## config.mk

```make
export PLATFORM = asap7
export DESIGN_NAME = ifetch_stage
export DESIGN_NICKNAME = d
export VERILOG_FILES = /design/src/rtl/ifetch_stage.sv
export SDC_FILE = /design/constraint.sdc
export NUM_CORES = 1
export LEC_CHECK = 0
export BUFFER_PORTS_ARGS = -buffer_cell BUFx3_ASAP7_75t_R
export CAP_MARGIN = 10
export CELL_PAD_IN_SITES_DETAIL_PLACEMENT = 1
export CELL_PAD_IN_SITES_GLOBAL_PLACEMENT = 1
export CORE_MARGIN = 1.2
export CORE_UTILIZATION = 40
export CORNER = BC
export DETAILED_ROUTE_END_ITERATION = 10
export MAX_ROUTING_LAYER = M5
export PLACE_DENSITY_LB_ADDON = 0.25
export SLEW_MARGIN = 5
export SYNTH_ARGS = -nofsm -noshare
export SYNTH_HDL_FRONTEND = slang
export SYNTH_SLANG_ARGS = --single-unit
```

## constraint.sdc

```tcl
# times in ps, capacitances in fF
create_clock -name clk -period 330 [get_ports clk]
set_input_delay 33 -clock clk [delete_from_list [all_inputs] [get_ports clk]]
set_output_delay 33 -clock clk [all_outputs]
set_load 0.5 [all_outputs]
```

## src/rtl/ifetch_stage.sv

```systemverilog
// Instruction-fetch stage: owns the PC, issues in-order imem requests, buffers responses for decode.
// Optional build macro IFETCH_PERF_CNT_EN adds pop and stall performance counters.
module ifetch_stage #(
    parameter logic [31:0] RESET_PC = 32'h0000_0000,
    parameter int unsigned DEPTH    = 2
) (
    input  logic        clk,
    input  logic        reset,
    output logic        imem_req_o,
    output logic [31:0] imem_addr_o,
    input  logic        imem_gnt_i,
    input  logic        imem_rvalid_i,
    input  logic [31:0] imem_rdata_i,
    input  logic        stall_i,
    input  logic        redirect_i,
    input  logic [31:0] redirect_pc_i,
    output logic        valid_o,
    output logic [31:0] instr_o,
    output logic [31:0] pc_o,
    output logic [31:0] pc_next_o
`ifdef IFETCH_PERF_CNT_EN
    ,
    output logic [31:0] perf_fetch_o,
    output logic [31:0] perf_stall_o
`endif
);
    localparam int unsigned AW  = (DEPTH > 1) ? $clog2(DEPTH) : 1;
    localparam int unsigned CW  = $clog2(DEPTH + 1);
    localparam int unsigned SW  = CW + 1;
    localparam logic [31:0] NOP = 32'h0000_0013;

    logic [31:0]   pc_q;
    logic [31:0]   fifo_instr_q [DEPTH];
    logic [31:0]   fifo_pc_q    [DEPTH];
    logic [AW-1:0] fifo_rd_q, fifo_wr_q;
    logic [CW-1:0] fifo_cnt_q;
    logic [31:0]   infl_pc_q    [DEPTH];
    logic [AW-1:0] infl_rd_q, infl_wr_q;
    logic [CW-1:0] outst_q, drop_q;

    logic          grant, fifo_push, fifo_pop, fifo_full;
    logic [SW-1:0] credit_used;
    logic          unused_redirect_lsb;

    assign unused_redirect_lsb = ^redirect_pc_i[1:0];

    // Outstanding includes words still to be dropped; a same-cycle pop frees a slot for full throughput.
    assign credit_used = SW'(fifo_cnt_q) + SW'(outst_q) - SW'(fifo_pop);
    assign imem_req_o  = reset && !redirect_i && (credit_used < SW'(DEPTH));
    assign imem_addr_o = pc_q;
    assign grant       = imem_req_o && imem_gnt_i;

    assign valid_o   = (fifo_cnt_q != '0);
    assign fifo_full = (fifo_cnt_q == CW'(DEPTH));
    assign fifo_pop  = valid_o && !stall_i && !redirect_i;
    assign fifo_push = imem_rvalid_i && (drop_q == '0) && !redirect_i;

    assign instr_o   = valid_o ? fifo_instr_q[fifo_rd_q] : NOP;
    assign pc_o      = valid_o ? fifo_pc_q[fifo_rd_q] : 32'd0;
    assign pc_next_o = pc_o + 32'd4;

    // Control state; redirect overrides every other event in its cycle.
    always_ff @(posedge clk or negedge reset) begin
        if (!reset) begin
            pc_q       <= RESET_PC;
            fifo_rd_q  <= '0;
            fifo_wr_q  <= '0;
            fifo_cnt_q <= '0;
            infl_rd_q  <= '0;
            infl_wr_q  <= '0;
            outst_q    <= '0;
            drop_q     <= '0;
        end else begin
            if (redirect_i) begin
                pc_q       <= {redirect_pc_i[31:2], 2'b00};
                fifo_rd_q  <= '0;
                fifo_wr_q  <= '0;
                fifo_cnt_q <= '0;
                outst_q    <= outst_q - CW'(imem_rvalid_i);
                drop_q     <= outst_q - CW'(imem_rvalid_i);
            end else begin
                if (grant) pc_q <= pc_q + 32'd4;
                if (fifo_push) fifo_wr_q <= fifo_wr_q + AW'(1);
                if (fifo_pop) fifo_rd_q <= fifo_rd_q + AW'(1);
                fifo_cnt_q <= fifo_cnt_q + CW'(fifo_push) - CW'(fifo_pop);
                outst_q    <= outst_q + CW'(grant) - CW'(imem_rvalid_i);
                if (imem_rvalid_i && (drop_q != '0)) drop_q <= drop_q - CW'(1);
            end
            // In-flight PC queue tracks every response, dropped or not.
            if (grant) infl_wr_q <= infl_wr_q + AW'(1);
            if (imem_rvalid_i) infl_rd_q <= infl_rd_q + AW'(1);
        end
    end

    always_ff @(posedge clk) begin
        if (grant) infl_pc_q[infl_wr_q] <= pc_q;
        if (fifo_push) begin
            fifo_instr_q[fifo_wr_q] <= imem_rdata_i;
            fifo_pc_q[fifo_wr_q]    <= infl_pc_q[infl_rd_q];
        end
    end

    assert property (@(posedge clk) disable iff (!reset) !(fifo_push && fifo_full && !fifo_pop))
        else $error("ifetch_stage: push into full FIFO");

`ifdef IFETCH_PERF_CNT_EN
    logic [31:0] perf_fetch_q, perf_stall_q;

    always_ff @(posedge clk or negedge reset) begin
        if (!reset) begin
            perf_fetch_q <= 32'd0;
            perf_stall_q <= 32'd0;
        end else begin
            if (fifo_pop) perf_fetch_q <= perf_fetch_q + 32'd1;
            if (stall_i && valid_o && !redirect_i) perf_stall_q <= perf_stall_q + 32'd1;
        end
    end

    assign perf_fetch_o = perf_fetch_q;
    assign perf_stall_o = perf_stall_q;
`endif

endmodule
```

## asap7_excerpts/config.mk

```make
# From asap7/config.mk (excerpt)
# The design's config.mk overrides what is set with ?=.
export DONT_USE_CELLS          = *x1p*_ASAP7* *xp*_ASAP7*
export DONT_USE_CELLS          += SDF* ICG*
export IO_PLACER_H             ?= M4
export IO_PLACER_V             ?= M5
export MIN_ROUTING_LAYER       ?= M2
export MIN_CLK_ROUTING_LAYER   ?= M4
export MAX_ROUTING_LAYER       ?= M7
```

## asap7_excerpts/tech.lef

```lef
# From asap7/lef/asap7_tech_1x_201209.lef (excerpt)
LAYER M1
  TYPE ROUTING ;
  DIRECTION VERTICAL ;
  PITCH 0.036 ;
  WIDTH 0.018 ;
END M1
LAYER M2
  TYPE ROUTING ;
  DIRECTION HORIZONTAL ;
  WIDTH 0.018 ;
  PITCH 0.045 0.036 ;
END M2
LAYER M3
  TYPE ROUTING ;
  DIRECTION VERTICAL ;
  PITCH 0.036 ;
  WIDTH 0.018 ;
END M3
LAYER M4
  TYPE ROUTING ;
  DIRECTION HORIZONTAL ;
  PITCH 0.048 ;
  WIDTH 0.024 ;
END M4
LAYER M5
  TYPE ROUTING ;
  DIRECTION VERTICAL ;
  PITCH 0.048 ;
  WIDTH 0.024 ;
END M5
LAYER M6
  TYPE ROUTING ;
  DIRECTION HORIZONTAL ;
  PITCH 0.064 ;
  WIDTH 0.032 ;
END M6
LAYER M7
  TYPE ROUTING ;
  DIRECTION VERTICAL ;
  PITCH 0.064 ;
  WIDTH 0.032 ;
  TYPE ROUTING ;
  DIRECTION VERTICAL ;
END M7
# From asap7/lef/asap7sc7p5t_28_R_1x_220121a.lef (excerpt)
SITE asap7sc7p5t
  CLASS CORE ;
  SIZE 0.054 BY 0.270 ;
END asap7sc7p5t
```

## asap7_excerpts/setRC.tcl

```tcl
# From asap7/setRC.tcl (excerpt)
# kohm/um and fF/um, for estimates until the routed wires are extracted.
set_layer_rc -layer M2 -resistance 4.62311E-02 -capacitance 1.84542E-01
set_layer_rc -layer M3 -resistance 3.63251E-02 -capacitance 1.53955E-01
set_layer_rc -layer M4 -resistance 2.03083E-02 -capacitance 1.89434E-01
set_layer_rc -layer M5 -resistance 1.93005E-02 -capacitance 1.71593E-01
set_layer_rc -layer M6 -resistance 1.18619E-02 -capacitance 1.76146E-01
set_layer_rc -layer M7 -resistance 1.25311E-02 -capacitance 1.47030E-01
set_wire_rc -signal -resistance 3.23151E-02 -capacitance 1.73323E-01
set_wire_rc -clock -resistance 5.13971E-02 -capacitance 1.44549E-01
```

## asap7_excerpts/cells.lib

```liberty
/* Parts of the Liberty data used for synthesis and timing (excerpt, values as in the source).
   Cells: for some kinds of gate, the type with the most total area after synthesis of the first
   run. It also covers part of the worst setup path after layout of the first run. Some of that
   path's arcs have their delay table, with only the index points near the path's slews and loads.
   Of an arc's conditions, only those that set its delay on the path are kept. Units and nominal
   conditions, the same in each file, are given once. Other cells, attributes and tables are
   omitted. */
/* asap7/lib/NLDM/asap7sc7p5t_AO_RVT_FF_nldm_211120.lib.gz */
library (asap7sc7p5t_AO_RVT_FF_nldm_211120) {
  delay_model : table_lookup;
  capacitive_load_unit (1,ff);
  leakage_power_unit : "1pW";
  time_unit : "1ps";
  voltage_unit : "1V";
  nom_temperature : 0;
  nom_voltage : 0.77;
  operating_conditions (PVT_0P77V_0C) {
    process : 1;
    temperature : 0;
    voltage : 0.77;
  }
  cell (AO21x1_ASAP7_75t_R) {
    area : 0.08748;
    leakage_power () {
      value : 82.0151;
    }
    pin (Y) {
      direction : output;
      function : "(A1 * A2) + (B)";
    }
    pin (A1) {
      direction : input;
      capacitance : 0.620008;
    }
    pin (A2) {
      direction : input;
      capacitance : 0.634173;
    }
    pin (B) {
      direction : input;
      capacitance : 0.634463;
    }
  }
}
/* asap7/lib/NLDM/asap7sc7p5t_INVBUF_RVT_FF_nldm_220122.lib.gz */
library (asap7sc7p5t_INVBUF_RVT_FF_nldm_211120) {
  lu_table_template (delay_template_7x7_x1) {
    variable_1 : input_net_transition;
    variable_2 : total_output_net_capacitance;
  }
  cell (BUFx6f_ASAP7_75t_R) {
    area : 0.1458;
    pin (Y) {
      direction : output;
      function : "A";
      timing () {
        related_pin : "A";
        timing_sense : positive_unate;
        timing_type : combinational;
        cell_fall (delay_template_7x7_x1) {
          index_1 ("5, 10, 20");
          index_2 ("5.76, 11.52");
          values ( \
            "13.293, 16.0337", \
            "14.9841, 17.745", \
            "18.0847, 20.795" \
          );
        }
      }
    }
    pin (A) {
      direction : input;
      capacitance : 1.33316;
    }
  }
}
/* asap7/lib/NLDM/asap7sc7p5t_OA_RVT_FF_nldm_211120.lib.gz */
library (asap7sc7p5t_OA_RVT_FF_nldm_211120) {
  lu_table_template (delay_template_7x7_x1) {
    variable_1 : input_net_transition;
    variable_2 : total_output_net_capacitance;
  }
  cell (OA211x2_ASAP7_75t_R) {
    area : 0.11664;
    pin (Y) {
      direction : output;
      function : "(A1 * B * C) + (A2 * B * C)";
      timing () {
        related_pin : "B";
        timing_sense : positive_unate;
        timing_type : combinational;
        when : "(A1 * !A2 * C)";
        cell_rise (delay_template_7x7_x1) {
          index_1 ("10, 20");
          index_2 ("1.44, 2.88");
          values ( \
            "21.0047, 23.8775", \
            "23.1398, 26.0131" \
          );
        }
      }
    }
    pin (A1) {
      direction : input;
      capacitance : 0.541166;
    }
    pin (A2) {
      direction : input;
      capacitance : 0.570419;
    }
    pin (B) {
      direction : input;
      capacitance : 0.437017;
    }
    pin (C) {
      direction : input;
      capacitance : 0.447261;
    }
  }
}
/* asap7/lib/NLDM/asap7sc7p5t_SIMPLE_RVT_FF_nldm_211120.lib.gz */
library (asap7sc7p5t_SIMPLE_RVT_FF_nldm_250407) {
  lu_table_template (delay_template_7x7) {
    variable_1 : input_net_transition;
    variable_2 : total_output_net_capacitance;
  }
  cell (AND4x1_ASAP7_75t_R) {
    area : 0.10206;
    pin (Y) {
      direction : output;
      function : "(A * B * C * D)";
      timing () {
        related_pin : "C";
        timing_sense : positive_unate;
        timing_type : combinational;
        cell_rise (delay_template_7x7) {
          index_1 ("5, 10");
          index_2 ("0.72, 1.44, 2.88, 5.76");
          values ( \
            "21.228, 24.1138, 28.9572, 37.3467", \
            "21.9798, 24.868, 29.7015, 38.0986" \
          );
        }
      }
    }
    pin (A) {
      direction : input;
      capacitance : 0.65759;
    }
    pin (B) {
      direction : input;
      capacitance : 0.613859;
    }
    pin (C) {
      direction : input;
      capacitance : 0.612111;
    }
    pin (D) {
      direction : input;
      capacitance : 0.630056;
    }
  }
  cell (NAND2x1_ASAP7_75t_R) {
    area : 0.08748;
    cell_leakage_power : 73.0228;
    leakage_power () {
      value : 73.0228;
    }
    pin (Y) {
      direction : output;
      function : "(!A) + (!B)";
    }
    pin (A) {
      direction : input;
      capacitance : 1.07898;
    }
    pin (B) {
      direction : input;
      capacitance : 1.08055;
    }
  }
  cell (NOR2x1_ASAP7_75t_R) {
    area : 0.08748;
    cell_leakage_power : 45.8729;
    leakage_power () {
      value : 45.8729;
    }
    pin (Y) {
      direction : output;
      function : "(!A * !B)";
    }
    pin (A) {
      direction : input;
      capacitance : 1.08944;
    }
    pin (B) {
      direction : input;
      capacitance : 1.10419;
    }
  }
  cell (XOR2x1_ASAP7_75t_R) {
    area : 0.17496;
    pin (Y) {
      direction : output;
      function : "(A * !B) + (!A * B)";
      timing () {
        related_pin : "B";
        timing_sense : positive_unate;
        timing_type : combinational;
        when : "!A";
        cell_rise (delay_template_7x7) {
          index_1 ("10, 20, 40");
          index_2 ("0.72, 1.44, 2.88");
          values ( \
            "14.7802, 16.7074, 20.405", \
            "16.7028, 18.7044, 22.4823", \
            "19.6192, 21.6052, 25.3571" \
          );
        }
      }
    }
    pin (A) {
      direction : input;
      capacitance : 1.70045;
    }
    pin (B) {
      direction : input;
      capacitance : 1.69692;
    }
  }
}
/* asap7/lib/NLDM/asap7sc7p5t_SEQ_RVT_FF_nldm_220123.lib */
library (asap7sc7p5t_SEQ_RVT_FF_nldm_220123) {
  lu_table_template (delay_template_7x7) {
    variable_1 : input_net_transition;
    variable_2 : total_output_net_capacitance;
  }
  cell (DFFASRHQNx1_ASAP7_75t_R) {
    area : 0.37908;
    pin (QN) {
      direction : output;
      function : "IQN";
      timing () {
        related_pin : "CLK";
        timing_sense : non_unate;
        timing_type : rising_edge;
        cell_fall (delay_template_7x7) {
          index_1 ("5, 10, 20");
          index_2 ("1.44, 2.88");
          values ( \
            "40.4407, 46.7566", \
            "41.9779, 48.2945", \
            "44.7739, 51.0991" \
          );
        }
      }
    }
    pin (CLK) {
      direction : input;
      capacitance : 0.503152;
    }
    pin (D) {
      direction : input;
      capacitance : 0.623429;
    }
    pin (RESETN) {
      direction : input;
      capacitance : 0.802909;
    }
    pin (SETN) {
      direction : input;
      capacitance : 1.16446;
    }
    ff (IQN,IQNN) {
      clear : "!SETN";
      clocked_on : "CLK";
      next_state : "!D";
      preset : "!RESETN";
    }
  }
  cell (DFFHQNx1_ASAP7_75t_R) {
    area : 0.2916;
    leakage_power () {
      value : 150.698;
    }
    pin (QN) {
      direction : output;
      function : "IQN";
    }
    pin (CLK) {
      direction : input;
      capacitance : 0.52201;
    }
    pin (D) {
      direction : input;
      capacitance : 0.62135;
    }
    ff (IQN,IQNN) {
      clocked_on : "CLK";
      next_state : "!D";
    }
  }
}
```

# Yosys cells after proc, flatten, opt, wreduce, memory -nomap -nowiden
# Memory sizes are Yosys's and may differ from the RTL's.
# Cells that the tools add are included.
[word_totals]
register_bits = 42
in_bits = 70
out_inout_bits = 130
mem_bits_rw = 192
word_cells = 59
memories = 3
[classes]
n_mux = 16
n_addsub = 14
n_reduce_logical = 17
n_lt_le_gt_ge = 1
[mem_list]
columns = ["memory", "depth", "word_bits", "rd", "rd_ports_with_merged_regs", "wr", "line", "text"]
rows = [
  ["fifo_instr_q", 2, 32, 1, 0, 1, "33", "logic [31:0] fifo_instr_q [DEPTH];"],
  ["fifo_pc_q", 2, 32, 1, 0, 1, "34", "logic [31:0] fifo_pc_q [DEPTH];"],
  ["infl_pc_q", 2, 32, 1, 0, 1, "37", "logic [31:0] infl_pc_q [DEPTH];"],
]
[op_table]
columns = ["cell", "count"]
rows = [
  ["32-bit 2-to-1 mux", 4],
  ["32-bit by 3-bit adder with 32-bit output (second input constant)", 2],
  ["2-bit nonzero test", 6],
  ["1-bit logical AND", 8],
  ["1-bit 2-to-1 mux", 8],
  ["2-bit 2-to-1 mux", 4],
  ["2-bit by 1-bit subtractor with 2-bit output", 3],
  ["1-bit adder (second input constant)", 4],
  ["2-bit by 1-bit adder with 2-bit output", 2],
  ["2-bit by 2-bit adder with 3-bit output", 1],
  ["3-bit by 2-bit less-than comparator with 1-bit output (second input constant)", 1],
  ["3-bit by 1-bit subtractor with 3-bit output", 1],
  ["1-bit zero test", 2],
  ["2-bit zero test", 1],
  ["2-bit by 1-bit subtractor with 2-bit output (second input constant)", 1],
]

# Logic depth before layout (Yosys ltp)
# Gate-level depths: netlist of the first run.
[depth]
word_depth = 10
mapped_depth = 10

# Worst setup path before layout of the first run
# Ideal clock, no wire load.
[synth_timing]
path_kind = "flip-flop to output port"
start = "reg fifo_cnt_q[0]"
end = "out pc_next_o[20]"
t_arrival_ps = 228.0
path_buffers = 3
stages_incl_launch_ff = 10
slack_ps = 69.0
t_required_ps = 297.0
cell_sequence = "DFFASRHQNx1 > NAND2x2 > BUFx6f > OA211x2 > BUFx3 > AND4x1 > AND3x4 > BUFx6f > AND3x1 > XOR2x1"
[synth_via]
elab_chain_cells = 3
[synth_rtl]
columns = ["element", "line", "text"]
rows = [
  ["from (decl)", "36", "logic [CW-1:0] fifo_cnt_q;"],
  ["from (signal assigned)", "85", "fifo_cnt_q <= fifo_cnt_q + CW'(fifo_push) - CW'(fifo_pop);"],
  ["2-bit nonzero test", "53", "assign valid_o = (fifo_cnt_q != '0);"],
  ["32-bit 2-to-1 mux", "59", "assign pc_o = valid_o ? fifo_pc_q[fifo_rd_q] : 32'd0;"],
  ["named net pc_o[4]", "19", "output logic [31:0] pc_o,"],
  ["32-bit by 3-bit adder with 32-bit output", "60", "assign pc_next_o = pc_o + 32'd4;"],
  ["to (decl)", "20", "output logic [31:0] pc_next_o"],
]
# The timed path passes the listed nets, and every way through them passes these cells.

# Worst setup path after layout of the first run
[layout_timing]
start = "reg fifo_rd_q"
end = "out pc_next_o[30]"
[layout_via]
elab_chain_cells = 3
[layout_rtl]
columns = ["element", "line", "text"]
rows = [
  ["from (decl)", "35", "logic [AW-1:0] fifo_rd_q, fifo_wr_q;"],
  ["from (signal assigned)", "84", "if (fifo_pop) fifo_rd_q <= fifo_rd_q + AW'(1);"],
  ["memory read 2 x 32 bit", "n/a", ""],
  ["32-bit 2-to-1 mux", "59", ""],
  ["32-bit by 3-bit adder with 32-bit output", "60", ""],
]
# Every way passes these cells.

# The excerpt's cells in the synthesized netlist of the first run
[synth_cell_usage]
columns = ["cell", "count", "total_area_um2"]
rows = [
  ["DFFHQNx1", 184, 53.654],
  ["DFFASRHQNx1", 40, 15.163],
  ["AO21x1", 167, 14.609],
  ["NAND2x1", 131, 11.460],
  ["NOR2x1", 130, 11.372],
  ["OA211x2", 58, 6.765],
  ["XOR2x1", 9, 1.575],
  ["AND4x1", 11, 1.123],
  ["BUFx6f", 5, 0.729],
  ["types not in the excerpt (30)", 555, 48.508],
  ["all cells", 1290, 164.958],
]

# Worst setup path after layout of the first run, arc by arc
# With extracted wires. A load is pins plus wire; the timer also models wire resistance, so a delay can differ from the table's value at that load.
[layout_launch]
path_kind = "flip-flop to output port"
launch_clock_arrival_ps = 73.1
[layout_arcs]
columns = ["cell", "pins", "edges", "wire_delay_in_ps", "in_slew_ps", "fanout", "load_fF", "arc_delay_ps"]
rows = [
  ["DFFASRHQNx1", "CLK->QN", "rise->fall", 0.0, 12.5, 1, 1.46, 42.7],
  ["BUFx6f", "A->Y", "fall->fall", 0.1, 19.2, 6, 10.21, 18.9],
  ["BUFx12f", "A->Y", "fall->fall", 2.0, 15.0, 5, 8.35, 15.6],
  ["BUFx12f", "A->Y", "fall->fall", 1.6, 9.9, 14, 13.30, 14.3],
  ["NAND2x1", "A->Y", "fall->rise", 4.5, 17.9, 1, 0.59, 11.3],
  ["OA211x2", "B->Y", "rise->rise", 0.0, 11.4, 2, 2.52, 23.3],
  ["AND3x4", "B->Y", "rise->rise", 0.4, 13.6, 4, 3.71, 22.9],
  ["AND3x4", "B->Y", "rise->rise", 0.4, 11.8, 3, 2.19, 21.0],
  ["AND4x1", "C->Y", "rise->rise", 0.1, 9.2, 1, 1.82, 26.0],
  ["XOR2x1", "B->Y", "rise->rise", 0.1, 17.1, 1, 1.01, 16.9],
  ["BUFx3", "A->Y", "rise->rise", 0.1, 12.2, 1, 0.88, 13.1],
]
[layout_path_end]
t_arrival_ps = 308.6
t_required_ps = 297.0
slack_ps = -11.6

==> results of run 1 <==
-- power by group through the flow --
stage	Combinational (mW)	Sequential, mW	Clock, mW
global placement	1.82	2.21	0
detailed placement	1.84	2.21	0
CTS	2.04	2.18	0.823
finish	2.05	2.18	0.812
global route	2.16	2.21	0.858
floorplan	1.58	2.17	0
-- worst paths after layout --
check | from | end | slack [ps] | cells past startpoint
max reg2reg | fifo_cnt_q[0]$_DFF_PN0_ | imem_addr_o[30]$_DFFE_PN0P_ | 29 | 10
max | fifo_rd_q$_DFFE_PN0P_ | pc_next_o[30] | -12 | 10
min reg2reg | fifo_pc_q[0][17]$_DFFE_PP_ | fifo_pc_q[0][17]$_DFFE_PP_ | 45 | 2
min | reset | imem_addr_o[4]$_DFFE_PN0P_ | 3 | 4
min in group clk | redirect_pc_i[23] | imem_addr_o[23]$_DFFE_PN0P_ | 5 | 5
max in group asynchronous | reset | imem_addr_o[29]$_DFFE_PN0P_ | 294 | 4
-- state kept, by name (all words and copies together) (netlist names) --
signal / flops
drop_q: 2
fifo_cnt_q: 2
fifo_instr_q: 64
fifo_pc_q: 60
fifo_rd_q: 1
fifo_wr_q: 1
imem_addr_o: 30
infl_pc_q: 60
infl_rd_q: 1
infl_wr_q: 1
outst_q: 2
-- metrics by stage --
stage	setup TNS [ps]	hold slack (ps)	instances	util, %	power [mW]
finish	-115	3.15	1873	51.4	5.04
detailed placement	0	44.7	1579	44.7	4.05
global route	-360	0.0656	1873	51.4	5.22
global placement	0	44.5	1579	44.7	4.03
CTS	-114	0.0191	1868	51.2	5.04
floorplan	0	16.1	1334	-	3.76
-- critical path, stage by stage, from the launching register on --
cell and delay, ps:
DFFASRHQNx1_ASAP7_75t_R 43, BUFx6f_ASAP7_75t_R 19, BUFx12f_ASAP7_75t_R 16, BUFx12f_ASAP7_75t_R 14
NAND2x1_ASAP7_75t_R 11, OA211x2_ASAP7_75t_R 23, AND3x4_ASAP7_75t_R 23, AND3x4_ASAP7_75t_R 21
AND4x1_ASAP7_75t_R 26, XOR2x1_ASAP7_75t_R 17, BUFx3_ASAP7_75t_R 13
-- routing by layer --
metal  GRT usage [%]  wire length, µm  vias to the layer above
M1                 -                -                     4985
M2              23.4             1790                     6782
M3              17.9             1830                      510
M4              2.33              307                      116
M5              1.81              114                        0
M6                 -                0                        0
M7                 -                0                        -
-- cell usage in the layout (no fill, tap or decap), types with 3 or more instances in the layout --
cell type / synthesis / final
AND4x1_ASAP7_75t_R: 11 / 10
AND3x4_ASAP7_75t_R: 2 / 9
AND3x1_ASAP7_75t_R: 24 / 15
OR3x1_ASAP7_75t_R: 48 / 48
BUFx4f_ASAP7_75t_R: 5 / 11
OR2x2_ASAP7_75t_R: 10 / 10
AO21x1_ASAP7_75t_R: 167 / 166
DFFASRHQNx1_ASAP7_75t_R: 40 / 40
OAI21x1_ASAP7_75t_R: 6 / 6
BUFx3_ASAP7_75t_R: 14 / 236
INVx1_ASAP7_75t_R: 129 / 128
BUFx2_ASAP7_75t_R: 95 / 211
AOI21x1_ASAP7_75t_R: 3 / 3
DFFHQNx1_ASAP7_75t_R: 184 / 184
BUFx12f_ASAP7_75t_R: 2 / 4
AND2x2_ASAP7_75t_R: 33 / 34
TIEHIx1_ASAP7_75t_R: 1 / 40
TIELOx1_ASAP7_75t_R: 1 / 6
XOR2x2_ASAP7_75t_R: 10 / 10
XOR2x1_ASAP7_75t_R: 9 / 9
OR5x1_ASAP7_75t_R: 4 / 4
BUFx4_ASAP7_75t_R: 0 / 3
AO32x1_ASAP7_75t_R: 11 / 11
OA21x2_ASAP7_75t_R: 99 / 99
OR4x1_ASAP7_75t_R: 13 / 13
XNOR2x1_ASAP7_75t_R: 5 / 5
NAND2x1_ASAP7_75t_R: 131 / 131
OA211x2_ASAP7_75t_R: 58 / 58
AO22x1_ASAP7_75t_R: 4 / 4
XNOR2x2_ASAP7_75t_R: 24 / 24
BUFx6f_ASAP7_75t_R: 5 / 17
BUFx8_ASAP7_75t_R: 0 / 24
NAND2x2_ASAP7_75t_R: 1 / 3
NOR2x1_ASAP7_75t_R: 130 / 130
-- what timing repair did --
item	4_1_cts	5_1_grt
pin swaps	28	5
resized for setup	29	11
hold buffers	201	1
endpoints found under the setup margin	23	27
endpoints found under the hold margin	140	1
cloned	8	0
setup buffers	35	4
-- layout make-up --
class                           count  area share [%]
Multi-Input combinational cell    816            39.2
Sequential cell                   224            33.1
Timing Repair Buffer              464            19.0
Clock buffer                       43            2.89
Inverter                          130            2.75
Tap cell                          148            2.07
Tie cell                           46           0.967
Clock inverter                      2          0.0701
-- logic make-up (layout without fill, tap and decap cells) --
| group | Yosys count | in the layout | synth area share [%] |
|---|---|---|---|
| simple gates | 415 | 418 | 22.9 |
| xor+xnor | 48 | 48 | 4.79 |
| compound gates | 350 | 350 | 21.0 |
| other cells | 2 | 46 | 0.0530 |
| buf+inv | 251 | 639 | 9.51 |
| flops | 224 | 224 | 41.7 |
==> results list, run 1 <==
- Critical path data required time: 297 ps
* Post-Route WL: slightly above 4000 µm
- Once the floorplan was initialized, standard cells occupied 40.8% of the core.
- Max-slew headroom at the worst pin: 58.6%
- Number of cell rows: 74
- Fraction of registers with async set/reset: 17.9%
* Type of the most critical hold path: primary input to asynchronous set/reset pin
- DRC violation count after routing: 0
* Pre-CTS setup slack: about 37 ps
- Total net switching power: 1.58 mW
- The synthesized design contains roughly 220 register bits.
- The detailed router placed 12400 vias in this run.
- Critical Path AT: 309 ps
- The number of clock buffers added by TritonCTS is 27.
- Max Fanout on Critical Path: 14
* Synth-to-layout area growth: 26.1%
- The checks that failed: negative setup slack.
- Leftover overflow at the end of global routing: 0
* Area post-placement: 181 µm²
- In this run the cell area of the synthesized design comes to 165 µm².
* Area of the core: 405 µm²
- All-Layer GR Usage: between 10% and 20%
- Clk root buf: BUFx4_ASAP7_75t_R
- Synthesized area per cell: about 0.13 µm²
- Synth Instances: 1290
* Top cells by area in the synthesized netlist: DFFHQNx1_ASAP7_75t_R (33%), DFFASRHQNx1_ASAP7_75t_R (9.2%), AO21x1_ASAP7_75t_R (8.9%)
- Most common cell in the synthesized netlist: DFFHQNx1_ASAP7_75t_R
* Proportion of power drawn by the clock network: 16.1%
- CTS tree: done
- The number of hold-slack violations in the final timing report came to 0.
* Area occupied by registers: 68.8 µm²
* Clock sink total: 224
* H-tree depth: 1
* Number of nets at the end of the flow: ~1800
- By count the netlist is led by DFFHQNx1_ASAP7_75t_R (184), AO21x1_ASAP7_75t_R (167), NAND2x1_ASAP7_75t_R (131).
- Maximum number of pins on one net before global-route repair: 61
* Length of the first detailed-routing pass in iterations: 4
- Buffers placed on the I/O ports in this run total around 190.
- Diodes inserted: 0
- Once detail routing completed, the nets flagged for antenna violations numbered 0.
- Switching fraction of total power: a little under a third
- Maximum count of clock buffers along a single path: 3
* Final critical-path share of the clock period: 104%
- In the routed layout, each cell is associated on average with a via count of 6.62.
- Fraction of layout cells with a size suffix above 1: 44.4%
- Peak VDD IR: 6230 µV
* Final instance area: 208 µm²
* Drt initial violations: 241
* RD Place Congestion: 0.560
- CTS clk-pin slew, worst paths: 12 ps
* F_max: ~3000 MHz
* Crit path time final: 342 ps
- Leakage power figure: approximately 130 nW
- Setup repair after global routing could not meet its margin everywhere.
* Crit end category: output port
- Worst setup path category: flip-flop to output port
* Routed wire per std cell: 2.16 µm
* Max-Cap Viols: 0
* Synth unique cells: 39
* Detail Placement HPWL: 2580 µm
- Summed over its instances, the top area cell type makes up 32.5% of the synthesized netlist area.
* Top-level I/O count: 200
* Vert. Die Dim: 22.7 µm
- Area of the die: 516 µm²
* Number of warnings printed during yosys synthesis: 1
- The biggest area contributor in the post-synthesis netlist is DFFHQNx1_ASAP7_75t_R.
* Share of power burned in registers: 43.2%
- Count of pins over their slew limit: 0
- Area occupied by multi-input gates: just over 80 µm²
- Of the synthesized area, sequential elements account for between 40% and 50%.
* First-pass GRT wire length: a little over 6000 µm
* Vias in the first global route: 11900
* Most frequently used flop master after synthesis: DFFHQNx1_ASAP7_75t_R
- Horizontal die dimension: 22.7 µm
- In this run the power density over the cells is 24200 nW/µm².
- Max Clock Skew: 5.20 ps
- STA classifies the critical path startpoint as a flip-flop.
* Post-route worst setup slack: -11.6 ps
* Measured slew at the worst slew-check pin: 132 ps
* Number of fill cells in the layout: 2818
* Share of power burned in combinational logic: 40.7%
- Cell internal power was estimated by the tool at 3.46 mW.
- The run finished, with violations left.
- Setup violations remaining at the end of the flow were counted as 14.
* Clock insertion delay at the later pin of the skew report: approximately 74 ps
Power figures use the tool's default switching activity.
==> run 2: changes to the inputs <==
--- a/config.mk
+++ b/config.mk
@@ -9,12 +9,12 @@
 export CAP_MARGIN = 10
 export CELL_PAD_IN_SITES_DETAIL_PLACEMENT = 1
 export CELL_PAD_IN_SITES_GLOBAL_PLACEMENT = 1
-export CORE_MARGIN = 1.2
 export CORE_UTILIZATION = 40
 export CORNER = BC
 export DETAILED_ROUTE_END_ITERATION = 10
 export MAX_ROUTING_LAYER = M5
 export PLACE_DENSITY_LB_ADDON = 0.25
+export SKIP_CTS_REPAIR_TIMING = 1
 export SLEW_MARGIN = 5
 export SYNTH_ARGS = -nofsm -noshare
 export SYNTH_HDL_FRONTEND = slang
==> run 2 against run 1 <==
  * The run still ends with negative setup slack unresolved
  * Largest power group unchanged
  * Fmax fell by 1.0%
  * Critical path depth fell by 1
  * Hold slack improved by 0.071 ps
  * Sequential share of layout area rose by 0.072 points
==> results list, run 2 (synthesized netlist as in run 1, its figures left out) <==
- The flow ran to the end, but the final reports show violations.
- Failing checks: negative setup slack
- The remaining antenna violation count was 0 (unchanged).
* Vert. Die Dim: 22.3 µm (-1.8%)
- Top-level I/O count: 200 (unchanged)
- The floorplan row count is 74 (unchanged).
- Type of the most critical hold path: primary input to asynchronous set/reset pin
- The transition time at the pin with the least slew margin was 166 ps (+33.7 ps).
- Count of input and output buffers: 191 (unchanged)
- The highest net fanout along the worst path was 13 (-1).
- The total number of H-tree levels was 1 (unchanged).
- The number of buffers added by the clock tree synthesis step is 27 (unchanged).
- The filler-free cell count of the finished design is 1868 (-0.27%).
* Post-route worst setup slack: -15.1 ps (-3.49 ps)
* Diodes inserted: 0 (unchanged)
- Area of the die: 498 µm² (-3.5%)
* Final instance area: 208 µm² (-0.22%)
* Cell depth of the worst flop-to-flop path: 10 (unchanged)
- The via count of the first global-routing pass is 10400 (-13%).
- RSZ-0062 raised after global routing: yes
* Max-slew headroom at the worst pin: 48.1% (-11 points)
- Origin of the critical flop-to-flop path: fifo_cnt_q[0]$_DFF_PN0_
- Element type at the critical path start: flip-flop
- The layout cell share with drive strength beyond 1 is 44.2% (-0.16 points).
* Fin Setup TNS: -114 ps (+0.349 ps)
* Leakage power figure: 131 nW (-0.84%)
- Critical Path AT: 312 ps (+3 ps)
- CTS clk-pin slew, worst paths: 12 ps (about the same)
- Maximum number of pins on one net before global-route repair: 66 (+8.2%)
- The worst ir drop on vdd is 5670 µV (-9.1%).
- Capture point of the worst reg-to-reg path: imem_addr_o[30]$_DFFE_PN0P_
- The maximum count of clock buffers along a single path came to 3 (unchanged).
* Routed wire per std cell: 2.12 µm (-1.7%)
* Max Clock Skew: 5.80 ps (+0.603 ps)
* Area post-placement: 181 µm² (about the same)
- The effective utilization at floorplan is 40.8% (unchanged).
* Worst setup path category: flip-flop to output port
- Slack of the worst reg-to-reg path: 58 ps (+29 ps)
- Clk root buf: BUFx4_ASAP7_75t_R
* Post-Route WL: 3970 µm (-2.0%)
- The clock period minus final worst setup slack was 345 ps (+3.49 ps).
- The max-cap violation count came to 0 (unchanged).
* Number of nets at the end of the flow: 1776 (-0.17%)
* Max reg flops: 64 (unchanged)
- Number of placed instances with taps included: 1577 (-0.13%)
- Final critical-path share of the clock period: 105% (+1.1 points)
- Compared with the post-synthesis result, the final layout area differs by 25.9%.
* Via density per instance: 6.69 (+1.2%)
- Leftover overflow at the end of global routing: 0 (unchanged)
- Highest-count cells in the layout ignoring fill and taps: BUFx3_ASAP7_75t_R (226), BUFx2_ASAP7_75t_R (217), DFFHQNx1_ASAP7_75t_R (184), AO21x1_ASAP7_75t_R (167), NOR2x1_ASAP7_75t_R (130)
- The wire length of the first global-routing pass was 5540 µm (-11%).
- The peak clock frequency supported by timing is 2900 MHz (-1.0%).
- TritonCTS built the clock tree.
- Clock sink total: 224 (unchanged)
- Count of endpoints failing hold in the final timing report: 0 (unchanged)
- Via count of the routed design: 12500 (+0.90%)
- The total power after layout was 5.03 mW (-0.27%).
- Finish-stage setup viols: 15 (+1)
- Crit end category: output port
- Clock insertion delay at the later pin of the skew report: 73 ps (about the same)
- The final weighted congestion in routability-driven placement came to 0.545 (-2.8%).
- DRC violation count after routing: 0 (unchanged)
- Areal power density over the cells: 24200 nW/µm² (about the same)
- Area of the core: 405 µm² (unchanged)
* All-Layer GR Usage: 10.9% (-1.2 points)
* Detail Placement HPWL: 2510 µm (-2.6%)
* Pre-CTS setup slack: 35.5 ps (-1.09 ps)
- Biggest register: fifo_instr_q
- The final core utilization was 51.3% (-0.11 points).
- The final number of max-transition violations was 0 (unchanged).
- The width of the chip came to 22.3 µm (-1.8%).
- The data required time at the worst endpoint came to 297 ps (about the same).
- Biggest regs: fifo_instr_q x64, fifo_pc_q x60, infl_pc_q x60
- Leaving out fill and tap cells, the most frequent cell in the layout is BUFx3_ASAP7_75t_R.
- Length of the first detailed-routing pass in iterations: 3 (-1)
- The violation count after the first detailed-route iteration is 209 (-13%).
- The worst slack on hold paths is 3.22 ps (+0.0711 ps).
[run 2: changes by cell type in the layout (fill, tap and decap cells not counted), moves of 2 or more]
cell                 before  now
BUFx2_ASAP7_75t_R       211  217
BUFx3_ASAP7_75t_R       236  226
BUFx4f_ASAP7_75t_R       11    7
BUFx6f_ASAP7_75t_R       17   20
NAND2x1_ASAP7_75t_R     131  125
BUFx12f_ASAP7_75t_R       4    1
AND3x1_ASAP7_75t_R       15   19
NAND2x2_ASAP7_75t_R       3    8
AND3x4_ASAP7_75t_R        9    7
[run 2: power breakdown]
| group | switching [mW] | internal [mW] | total, mW |
|---|---|---|---|
| clock | 0.365 | 0.448 | 0.813 |
| combinational | 0.847 | 1.18 | 2.02 |
| sequential | 0.359 | 1.83 | 2.19 |
[run 2: layout make-up]
type,instances,area (µm²)
timing repair buffer,461,38.9
inverter,130,5.70
tie,46,2.01
fill,2826,197
sequential,224,68.8
clock buffer,41,6.01
multi-input combinational,816,81.7
clock inverter,2,0.131
tap,148,4.32
[run 2: layer usage]
layer	up-vias	routed length (µm)	track usage [%]
M1	4981	-	-
M2	6883	1800	22.9
M3	520	1790	14.4
M4	120	257	2.05
M5	0	117	1.88
M6	0	0	-
M7	-	0	-
[run 2: critical path: stages, from the launching register on]
cell	delay [ps]
DFFASRHQNx1_ASAP7_75t_R	42
BUFx6f_ASAP7_75t_R	19
BUFx16f_ASAP7_75t_R	17
NAND2x1_ASAP7_75t_R	12
OA211x2_ASAP7_75t_R	23
AND5x2_ASAP7_75t_R	32
AND3x4_ASAP7_75t_R	25
AND4x1_ASAP7_75t_R	25
XOR2x2_ASAP7_75t_R	26
BUFx3_ASAP7_75t_R	11
[run 2: how the worst max path moves through the flow]
| stage | cells after the start | from | slack (ps) | endpoint |
|---|---|---|---|---|
| floorplan | 9 | fifo_cnt_q[0]$_DFF_PN0_ | 69 | pc_next_o[20] |
| global placement | 8 | fifo_cnt_q[0]$_DFF_PN0_ | 40 | pc_next_o[30] |
| detailed placement | 8 | fifo_cnt_q[0]$_DFF_PN0_ | 35 | pc_next_o[30] |
| CTS | 8 | fifo_cnt_q[0]$_DFF_PN0_ | -44 | pc_next_o[30] |
| global route | 8 | fifo_cnt_q[1]$_DFF_PN0_ | -27 | pc_next_o[21] |
| finish | 9 | fifo_rd_q$_DFFE_PN0P_ | -15 | pc_next_o[21] |
==> run 3: changes to the inputs <==
--- a/config.mk
+++ b/config.mk
@@ -9,11 +9,12 @@
 export CAP_MARGIN = 10
 export CELL_PAD_IN_SITES_DETAIL_PLACEMENT = 1
 export CELL_PAD_IN_SITES_GLOBAL_PLACEMENT = 1
-export CORE_UTILIZATION = 40
+export CORE_UTILIZATION = 45
 export CORNER = BC
 export DETAILED_ROUTE_END_ITERATION = 10
 export MAX_ROUTING_LAYER = M5
 export PLACE_DENSITY_LB_ADDON = 0.25
+export SETUP_SLACK_MARGIN = 5.0
 export SKIP_CTS_REPAIR_TIMING = 1
 export SLEW_MARGIN = 5
 export SYNTH_ARGS = -nofsm -noshare
==> run 3 against run 2 <==
  * The run ends with negative hold slack, negative setup slack unresolved
  * Count of clock-buffer cells in the layout grew 4
  * Final area down 0.74%
  * Critical path depth is the same
  * Critical path type unchanged
  * Largest power group unchanged
==> results list, run 3 (synthesized netlist as in run 1, its figures left out) <==
- Leakage power figure: 130 nW (-0.95%)
- The total number of clock tree sinks came to 224 (unchanged).
* Biggest regs: fifo_instr_q x64, fifo_pc_q x60, infl_pc_q x60
* Diodes inserted: 0 (unchanged)
* Final instance area: 206 µm² (-0.74%)
- The area of the die came to 447 µm² (-10%).
- The detailed-placement wirelength estimate was 2420 µm (-3.5%).
- Effective utilization at floorplan: 45.7% (+4.9 points)
- The worst ir drop on vdd came to 5720 µV (+0.93%).
* Max reg flops: 64 (unchanged)
- All-Layer GR Usage: 11.8% (+0.86 points)
- First-pass GRT wire length: 5430 µm (-2.0%)
- The part of the total power dissipated in combinational logic is 40.4% (+0.2 points).
* Leftover overflow at the end of global routing: 0 (unchanged)
* Switching fraction of total power: 31.3% (+0.091 points)
- The final reports fail on negative hold slack, negative setup slack.
- Setup repair after global routing could not meet its margin everywhere.
- CTS tree: done
- The count of nets after finishing was 1766 (-0.56%).
- The data arrival at the endpoint of the critical path is 310 ps (-2 ps).
* Measured slew at the worst slew-check pin: 152 ps (-14.3 ps)
- The via density per instance is 6.71 (+0.23%).
- Antenna viol nets, final: 0 (unchanged)
* RD Place Congestion: 0.554 (+1.7%)
* Highest-count cells in the layout ignoring fill and taps: BUFx3_ASAP7_75t_R (242), BUFx2_ASAP7_75t_R (208), DFFHQNx1_ASAP7_75t_R (184), AO21x1_ASAP7_75t_R (167), NOR2x1_ASAP7_75t_R (130)
* CTS clk-pin slew, worst paths: 12 ps (about the same)
- Total net switching power: 1.58 mW (+0.25%)
- H-tree depth: 1 (unchanged)
* Result of the run: complete, but fails checks
* Post-route worst setup slack: -13.1 ps (+2.02 ps)
- The routed wire length per instance came to 2.07 µm (-2.3%).
- M3 Wirelength: 1810 µm (+1.3%)
- Max Fanout on Critical Path: 8 (-5)
* M4 WL: 257 µm (unchanged)
- Proportion of power drawn by the clock network: 16.2% (about the same)
- The pre-CTS worst setup slack is 28.5 ps (-6.92 ps).
- Final critical-path share of the clock period: 104% (-0.61 points)
- The violation count after the first detailed-route iteration came to 163 (-22%).
- Area post-placement: 181 µm² (+0.13%)
* Clk root buf: BUFx4_ASAP7_75t_R
- The pin count of the biggest net entering global routing was 61 (-7.6%).
- Area of the core: 361 µm² (-11%)
* Worst setup path category: flip-flop to output port
- The peak clock frequency supported by timing came to 2910 MHz (+0.59%).
- The total power after layout is 5.03 mW (about the same).
- Type of the most critical hold path: primary input to asynchronous set/reset pin
- Max-Cap Viols: 0 (unchanged)
- Crit path time final: 343 ps (-2.02 ps)
- The via count came to 12400 (-0.46%).
* Post-route M2 wirelength: 1660 µm (-7.9%)
- The final number of max-transition violations came to 0 (unchanged).
- Fraction of layout cells with a size suffix above 1: 43.8% (-0.40 points)
- The library cell used most frequently in the layout, excluding fill and tap cells, is BUFx3_ASAP7_75t_R.
- Vias in the first global route: 10800 (+4.5%)
- The worst slack on hold paths came to -1.95 ps (-5.17 ps).
* Maximum count of clock buffers along a single path: 3 (unchanged)
- Counting flops per register, the top entry is fifo_instr_q.
- Number of placed instances with taps included: 1575 (-0.13%)
- The cell count of the worst reg-to-reg path came to 10 (unchanged).
* Share of power burned in registers: 43.5% (about the same)
- The worst setup path is launched from a flip-flop.
- Finish-stage setup viols: 13 (-2)
- The cell-internal power is 3.45 mW (-0.17%).
- The post-route DRC violation count is 0 (unchanged).
- Post-Route WL: 3850 µm (-3.0%)
- Top-level I/O count: 200 (unchanged)
* Count of endpoints failing hold in the final timing report: 3 (+3)
* Synth-to-layout area growth: 24.9%
- The total power density per cell area is 24400 nW/µm² (+0.70%).
- Crit end category: output port
- Length of the first detailed-routing pass in iterations: 4 (+1)
- Top Layer Used: M5
* Number of cell rows: 70 (-5.4%)
* Max-slew headroom at the worst pin: 52.6% (+4.5 points)
- Vert. Die Dim: 21.1 µm (-5.2%)
- Filler-free cell count of the finished design: 1855 (-0.70%)
- Count of input and output buffers: 191 (unchanged)
- Total CTS buffers: 26 (-3.7%)
* Horizontal die dimension: 21.1 µm (-5.2%)
- Critical path data required time: 297 ps (about the same)
* Max Clock Skew: 4.99 ps (-0.815 ps)
* Clock insertion delay at the later pin of the skew report: 72 ps (about the same)
-- run 3: cell count changes in the layout (fill, tap and decap cells not counted), sizes merged --
| cell | previous run | this run |
|---|---|---|
| BUF | 502 | 497 |
| NAND2 | 133 | 134 |
| AND2 | 35 | 34 |
-- run 3: worst paths after layout --
path	start	to	slack [ps]
worst min register to register	fifo_pc_q[0][18]$_DFFE_PP_	fifo_pc_q[0][18]$_DFFE_PP_	46
worst min-delay path	reset	imem_addr_o[5]$_DFFE_PN0P_	-2
worst max-delay path	fifo_rd_q$_DFFE_PN0P_	pc_next_o[21]	-13
worst max register to register	fifo_cnt_q[0]$_DFF_PN0_	imem_addr_o[30]$_DFFE_PN0P_	61
max in group asynchronous	reset	imem_addr_o[20]$_DFFE_PN0P_	289
min in group clk	redirect_i	drop_q[0]$_DFFE_PN0P_	5
-- run 3: power by group through the flow --
stage	sequential (mW)	combinational [mW]	clock, mW
final	2.19	2.03	0.812
after floorplan	2.17	1.58	0
after CTS	2.18	1.85	0.821
after global placement	2.21	1.81	0
after detailed placement	2.21	1.84	0
after global routing	2.21	2.14	0.853
-- run 3: area by class of cell --
cell class	instances	area, µm²
clock buffer	45	6.14
multi-input combinational	816	81.5
tie	46	2.01
fill	2683	155
inverter	130	5.70
tap	140	4.08
clock inverter	2	0.117
sequential	224	68.8
timing repair buffer	452	37.8
-- run 3: stage by stage --
| stage | TNS [ps] | utilization [%] | hold slack [ps] |
|---|---|---|---|
| 2_1_floorplan | 0 | - | 16.1 |
| 3_3_place_gp | 0 | 50.2 | 44.5 |
| 3_5_place_dp | 0 | 50.2 | 45.1 |
| 4_1_cts | -765 | 51.9 | -33.3 |
| 5_1_grt | -307 | 57.0 | 0.765 |
| 6_report | -109 | 57.0 | -1.95 |
-- run 3: metal layers --
layer  vias to the layer above  track usage (%)
M5                           0             1.90
M7                           -                -
M2                        6807             23.4
M4                         127             2.01
M3                         543             16.9
M1                        4969                -
M6                           0                -
-- run 3: critical path, cell delays in order (launching register included) --
cell and delay, ps:
DFFASRHQNx1_ASAP7_75t_R 42, BUFx6f_ASAP7_75t_R 19, BUFx3_ASAP7_75t_R 16, NAND2x1_ASAP7_75t_R 8, OA211x2_ASAP7_75t_R 25, AND4x2_ASAP7_75t_R 35
AND3x4_ASAP7_75t_R 27, AND4x1_ASAP7_75t_R 24, XOR2x2_ASAP7_75t_R 25, BUFx3_ASAP7_75t_R 11
